`config.mk`:
```
export PLATFORM = asap7
export DESIGN_NAME = conv_window_gen_flat
export DESIGN_NICKNAME = d
export VERILOG_FILES = /design/src/rtl/conv_window_gen_if.sv /design/src/rtl/conv_window_gen.sv /design/src/flat_wrapper.sv
export SDC_FILE = /design/constraint.sdc
export NUM_CORES = 1
export LEC_CHECK = 0
export BUFFER_PORTS_ARGS = -buffer_cell BUFx2_ASAP7_75t_R
export CELL_PAD_IN_SITES_DETAIL_PLACEMENT = 2
export CELL_PAD_IN_SITES_GLOBAL_PLACEMENT = 2
export CORE_ASPECT_RATIO = 0.6
export CORE_MARGIN = 2
export CORE_UTILIZATION = 41
export CORNER = WC
export DETAILED_ROUTE_END_ITERATION = 8
export GPL_ROUTABILITY_DRIVEN = 1
export PLACE_DENSITY_LB_ADDON = 0.1
export SLEW_MARGIN = 40
export SYNTH_ARGS = -nofsm -noshare
export SYNTH_HDL_FRONTEND = slang
export SYNTH_SLANG_ARGS = --single-unit
export TNS_END_PERCENT = 1
```
`constraint.sdc`:
```
# times in ps, capacitances in fF
create_clock -name clk -period 580 [get_ports clk]
set_clock_uncertainty 20 [all_clocks]
set_input_delay 29 -clock clk [delete_from_list [all_inputs] [get_ports clk]]
set_output_delay 29 -clock clk [all_outputs]
set_load 5 [all_outputs]
```
`src/rtl/conv_window_gen_if.sv`:
```
// Streaming interface of the 3x3 window generator: pixel-pair input handshake and
// two-channel window output handshake with window coordinates.
interface conv_window_gen_if #(
  parameter int unsigned IMG_W = 8,
  parameter int unsigned IMG_H = 8,
  parameter int unsigned DW    = 16
);
  localparam int unsigned RW = $clog2(IMG_H);
  localparam int unsigned CW = $clog2(IMG_W);

  logic                 in_valid;
  logic                 in_ready;
  logic [DW-1:0]        pix_1;
  logic [DW-1:0]        pix_2;
  logic                 win_valid;
  logic                 win_ready;
  logic [8:0][DW-1:0]   ifmap_1;
  logic [8:0][DW-1:0]   ifmap_2;
  logic [RW-1:0]        win_row;
  logic [CW-1:0]        win_col;
  logic                 win_last;

  // Pixel producer and window consumer side.
  modport master (
    output in_valid, pix_1, pix_2, win_ready,
    input  in_ready, win_valid, ifmap_1, ifmap_2, win_row, win_col, win_last
  );

  // Window generator side.
  modport slave (
    input  in_valid, pix_1, pix_2, win_ready,
    output in_ready, win_valid, ifmap_1, ifmap_2, win_row, win_col, win_last
  );
endinterface

```
`src/rtl/conv_window_gen.sv`:
```
// Streaming 3x3 window generator (stride 1, no padding) for two opaque pixel channels,
// using two line buffers per channel and a single-entry registered window output.
module conv_window_gen #(
  parameter int unsigned IMG_W = 8,
  parameter int unsigned IMG_H = 8,
  parameter int unsigned DW    = 16
) (
  input logic              clk,
  input logic              rst,
  conv_window_gen_if.slave bus
);
  localparam int unsigned RW = $clog2(IMG_H);
  localparam int unsigned CW = $clog2(IMG_W);

  logic [CW-1:0] col_q, col_d;
  logic [RW-1:0] row_q, row_d;

  // lb0 holds the previous row, lb1 the row before it.
  logic [DW-1:0] lb0_1 [IMG_W];
  logic [DW-1:0] lb1_1 [IMG_W];
  logic [DW-1:0] lb0_2 [IMG_W];
  logic [DW-1:0] lb1_2 [IMG_W];

  logic [8:0][DW-1:0] win1_q, win1_d;
  logic [8:0][DW-1:0] win2_q, win2_d;
  logic               win_valid_q;
  logic [RW-1:0]      win_row_q;
  logic [CW-1:0]      win_col_q;
  logic               win_last_q;

  logic acc;
  logic col_end;
  logic row_end;
  logic win_ok;

  assign bus.in_ready = !rst && (!win_valid_q || bus.win_ready);
  assign acc          = bus.in_valid && bus.in_ready;
  assign col_end      = (col_q == CW'(IMG_W - 1));
  assign row_end      = (row_q == RW'(IMG_H - 1));
  // Windows straddling the column wrap or the first two rows are never flagged.
  assign win_ok       = (row_q >= RW'(2)) && (col_q >= CW'(2));

  always_comb begin
    col_d = col_q;
    row_d = row_q;
    if (acc) begin
      if (col_end) begin
        col_d = '0;
        row_d = row_end ? '0 : row_q + 1'b1;
      end else begin
        col_d = col_q + 1'b1;
      end
    end
  end

  // Shift each window row left; the new right column is {lb1, lb0, pix} top to bottom.
  always_comb begin
    win1_d = win1_q;
    win2_d = win2_q;
    if (acc) begin
      win1_d = {bus.pix_1, win1_q[8:7], lb0_1[col_q], win1_q[5:4], lb1_1[col_q], win1_q[2:1]};
      win2_d = {bus.pix_2, win2_q[8:7], lb0_2[col_q], win2_q[5:4], lb1_2[col_q], win2_q[2:1]};
    end
  end

  // Line buffers carry no reset; stale contents never reach a flagged window.
  always_ff @(posedge clk) begin
    if (acc) begin
      lb1_1[col_q] <= lb0_1[col_q];
      lb0_1[col_q] <= bus.pix_1;
      lb1_2[col_q] <= lb0_2[col_q];
      lb0_2[col_q] <= bus.pix_2;
    end
  end

  always_ff @(posedge clk) begin
    if (rst) begin
      col_q       <= '0;
      row_q       <= '0;
      win1_q      <= '0;
      win2_q      <= '0;
      win_valid_q <= 1'b0;
      win_row_q   <= '0;
      win_col_q   <= '0;
      win_last_q  <= 1'b0;
    end else begin
      col_q  <= col_d;
      row_q  <= row_d;
      win1_q <= win1_d;
      win2_q <= win2_d;
      if (acc) begin
        win_valid_q <= win_ok;
        if (win_ok) begin
          win_row_q  <= row_q - RW'(2);
          win_col_q  <= col_q - CW'(2);
          win_last_q <= row_end && col_end;
        end
      end else if (bus.win_ready) begin
        win_valid_q <= 1'b0;
      end
    end
  end

  assign bus.win_valid = win_valid_q;
  assign bus.ifmap_1   = win1_q;
  assign bus.ifmap_2   = win2_q;
  assign bus.win_row   = win_row_q;
  assign bus.win_col   = win_col_q;
  assign bus.win_last  = win_last_q;

endmodule
```
`src/flat_wrapper.sv`:
```
// flat-port wrapper written by rule: the top's interface ports become plain ports
module conv_window_gen_flat 
#(
  parameter int unsigned IMG_W = 8,
  parameter int unsigned IMG_H = 8,
  parameter int unsigned DW    = 16
)
  (clk, rst, bus_in_valid, bus_pix_1, bus_pix_2, bus_win_ready, bus_in_ready, bus_win_valid, bus_ifmap_1, bus_ifmap_2, bus_win_row, bus_win_col, bus_win_last);
  conv_window_gen_if #(.IMG_W(IMG_W), .IMG_H(IMG_H), .DW(DW)) bus_i ();
  input logic clk;
  input logic rst;
  input wire logic [$bits(bus_i.in_valid)-1:0] bus_in_valid;
  input wire logic [$bits(bus_i.pix_1)-1:0] bus_pix_1;
  input wire logic [$bits(bus_i.pix_2)-1:0] bus_pix_2;
  input wire logic [$bits(bus_i.win_ready)-1:0] bus_win_ready;
  output wire logic [$bits(bus_i.in_ready)-1:0] bus_in_ready;
  output wire logic [$bits(bus_i.win_valid)-1:0] bus_win_valid;
  output wire logic [$bits(bus_i.ifmap_1)-1:0] bus_ifmap_1;
  output wire logic [$bits(bus_i.ifmap_2)-1:0] bus_ifmap_2;
  output wire logic [$bits(bus_i.win_row)-1:0] bus_win_row;
  output wire logic [$bits(bus_i.win_col)-1:0] bus_win_col;
  output wire logic [$bits(bus_i.win_last)-1:0] bus_win_last;
  assign bus_i.in_valid = bus_in_valid;
  assign bus_i.pix_1 = bus_pix_1;
  assign bus_i.pix_2 = bus_pix_2;
  assign bus_i.win_ready = bus_win_ready;
  assign bus_in_ready = bus_i.in_ready;
  assign bus_win_valid = bus_i.win_valid;
  assign bus_ifmap_1 = bus_i.ifmap_1;
  assign bus_ifmap_2 = bus_i.ifmap_2;
  assign bus_win_row = bus_i.win_row;
  assign bus_win_col = bus_i.win_col;
  assign bus_win_last = bus_i.win_last;
  conv_window_gen #(.IMG_W(IMG_W), .IMG_H(IMG_H), .DW(DW)) u_core (.clk(clk), .rst(rst), .bus(bus_i));
endmodule
```
==> results.sh <==
export IMPL_holdBufCountCts=113
export IMPL_critPathMaxFanout=30
export IMPL_numClockSinks=817
export IMPL_yosys_warnings=1
export IMPL_synth_top_area_cell="DFFHQNx1"
export IMPL_slew_headroom_pct=40.11
export IMPL_grt_start_max_net_pins=72
export IMPL_post_cts_resized=0
export IMPL_wl_per_cell_um=3.669
export IMPL_drc=0
export IMPL_start_util_pct=41.52
export IMPL_first_pass_iters=4
export IMPL_root_buffer="BUFx16f"
export IMPL_outcome="finished, final reports clean"
export IMPL_peakVddDrop_mv=2.961
export IMPL_synth_top_area_share_pct=40.92
export IMPL_setup_tns_ps=0
export IMPL_power_leakage_nw=7975
export IMPL_area_delta_synth_final_pct=6.971
export IMPL_drive_gt1_share_pct=42.63
export IMPL_syn_inst=4338
export IMPL_cts_setup_buffers=0
export IMPL_n_antenna_cell=0
export IMPL_core_um2=1402
export IMPL_grt_setup_unrepaired="false"
export IMPL_synth_area_um2=582.3
export IMPL_layout_common_cells="DFFHQNx1 (811), INVx1 (620), BUFx2 (508), NAND2x1 (490), OA211x2 (451)"
export IMPL_synthTopCellsByArea="DFFHQNx1 (41%), AO31x2 (13%), OA211x2 (9.0%)"
export IMPL_htree_levels=2
export IMPL_report_final_slew_viol_count=0
export IMPL_ioPinCount=333
export IMPL_worst_ep_arrival_time_ps=645
export IMPL_cp_data_required_time_ps=662
export IMPL_syn_area_per_cell_um2=0.1342
export IMPL_drtAntennaViolNets=0
export IMPL_wirelength_um=17420
export IMPL_placementRows=107
export IMPL_die_w_um=52.65
export IMPL_cp_start_kind="flip-flop"
export IMPL_worst_pin_slew_ps=191.7
export IMPL_max_clock_freq_mhz=1776
export IMPL_fin_crit_ps=563.0
export IMPL_layout_commonest_cell="DFFHQNx1"
export IMPL_grt_pass1_wl_um=24280
export IMPL_vias=40070
export IMPL_setup_viol=0
export IMPL_io_buffers=332
export IMPL_clkSlewWorstSetupHoldPaths_ps=23
export IMPL_synth_fp_nets=4374
export IMPL_yosysUniqueCellTypes=30
export IMPL_insertion_delay_ps=125
export IMPL_vias_per_cell=8.440
export IMPL_fin_nets=4484
export IMPL_cts_inserted_buffers=45
export IMPL_seq_area_frac_synth_pct=40.92
export IMPL_critPathKind="flip-flop to flip-flop"
export IMPL_worstHoldStart="bus_pix_2[5]"
export IMPL_fillCellCount=8312
export IMPL_die_area_um2=1748
export IMPL_cellPowerDensity_nw_per_um2=5934
export IMPL_gr_usage_all_layers_pct=11.45
export IMPL_drv_cap=0
export IMPL_endpoint_kind="flip-flop"
export IMPL_period_share_pct=97.07
export IMPL_synth_seq_cells=817
export IMPL_finalHoldViolations=0
export IMPL_grt_pass1_vias=34740
export IMPL_clk_path_buf_depth=3
export IMPL_synth_top_flop_cell="DFFHQNx1"
export IMPL_first_iter_violations=817
export IMPL_grt_overflow=0
export IMPL_die_h_um=33.19
export IMPL_hold_ws_ps=16.21
export IMPL_min_path_type="input port to flip-flop"
export IMPL_synthArstFlopShare_pct=0
export IMPL_dpl_hpwl_um=11740
export IMPL_gp_congestion=0.5738
export IMPL_cts_tree="built"
==> final timing paths <==
path,endpoint,slack [ps],cells past startpoint
worst min register to register,u_core.lb0_1[1][1],78,2
worst max-delay path,u_core.lb1_1[5][5],17,9
worst max register to register,u_core.lb1_1[5][5],17,9
worst min-delay path,u_core.lb0_2[5][5],16,5
==> synth_stat cells, types with 2 or more instances <==
master,count
BUFx12f,3
AND4x1,2
BUFx2,398
AND3x1,134
NOR2x1,100
OR2x2,55
AO32x1,2
NAND2x1,490
DFFHQNx1,817
OR4x1,3
AO31x2,320
BUFx6f,33
INVx1,624
OA211x2,451
OR5x1,6
AO21x1,158
AND5x2,4
AND2x4,2
OA21x2,184
AOI21x1,65
BUFx4f,29
BUFx3,127
OR3x1,178
AND2x2,147
==> final cells by class <==
cell class                      instances  area (um2)  share of cell area (%)
Clock buffer                           75       24.65                   3.958
Clock inverter                          4      0.4082                 0.06554
Inverter                              626       27.51                   4.417
Multi-Input combinational cell       2305       267.5                   42.95
Sequential cell                       817       238.4                   38.27
Tap cell                              268       7.815                   1.255
Timing Repair Buffer                  653       56.59                   9.085
==> cell families (layout without fill, tap and decap cells) <==
| logic type | after synthesis | in the layout | share of synthesized area (%) |
|---|---|---|---|
| flip-flops | 817 | 817 | 40.92 |
| AO/OA/AOI/OAI | 1182 | 1182 | 28.85 |
| buffers and inverters | 1216 | 1358 | 13.14 |
| AND/OR/NAND/NOR | 1123 | 1123 | 17.09 |
==> power by group <==
part           internal [mW]  switching [mW]
sequential              1.57          0.0949
clock                  0.743           0.474
combinational          0.383           0.427
total                   2.69           0.996
==> critical path, stage by stage (launching register included) <==
cell and delay, ps:
DFFHQNx3 119, BUFx6f 52, BUFx16f 45, BUFx16f 47, NAND2x1 24, OA211x2 41, OR3x1 46, BUFx3 50
BUFx6f 34, AO31x2 31
==> metrics by stage <==
| step | cells | setup WS [ps] | utilization [%] | instance area (um2) | power [mW] |
|---|---|---|---|---|---|
| floorplan | 4338 | 156.1 | - | 582.3 | 2.369 |
| global placement | 4516 | 65.52 | 41.52 | 582.3 | 2.490 |
| detailed placement | 4532 | 37.42 | 41.75 | 585.5 | 2.504 |
| CTS | 4724 | 33.47 | 44.12 | 618.8 | 3.702 |
| global route | 4748 | 13.76 | 44.41 | 622.9 | 3.791 |
| finish | 4748 | 16.99 | 44.41 | 622.9 | 3.696 |
==> registers in the layout (all words and copies together) (netlist names), named ones only <==
name                  cells
u_core.bus.ifmap_1      144
u_core.lb0_2            128
u_core.bus.ifmap_2      144
u_core.bus.win_row        3
u_core.bus.win_col        3
u_core.bus.win_last       1
u_core.lb1_2            128
u_core.bus.win_valid      1
u_core.row_q              3
u_core.lb0_1            128
u_core.col_q              3
u_core.lb1_1            128
==> per-layer routing <==
layer / global-route usage [%] / vias to the layer above / share of wire, % / routed length [um]
M4: 4.184 / 280 / 10 / 1803
M7: 0 / - / 0.0057 / 1
M3: 19.37 / 1958 / 40 / 7004
M5: 1.445 / 3 / 1.9 / 336
M2: 31.38 / 23460 / 47 / 8263
M6: 0 / 2 / 0.057 / 10
M1: - / 14360 / - / -
(Power assumes the default switching activity.)
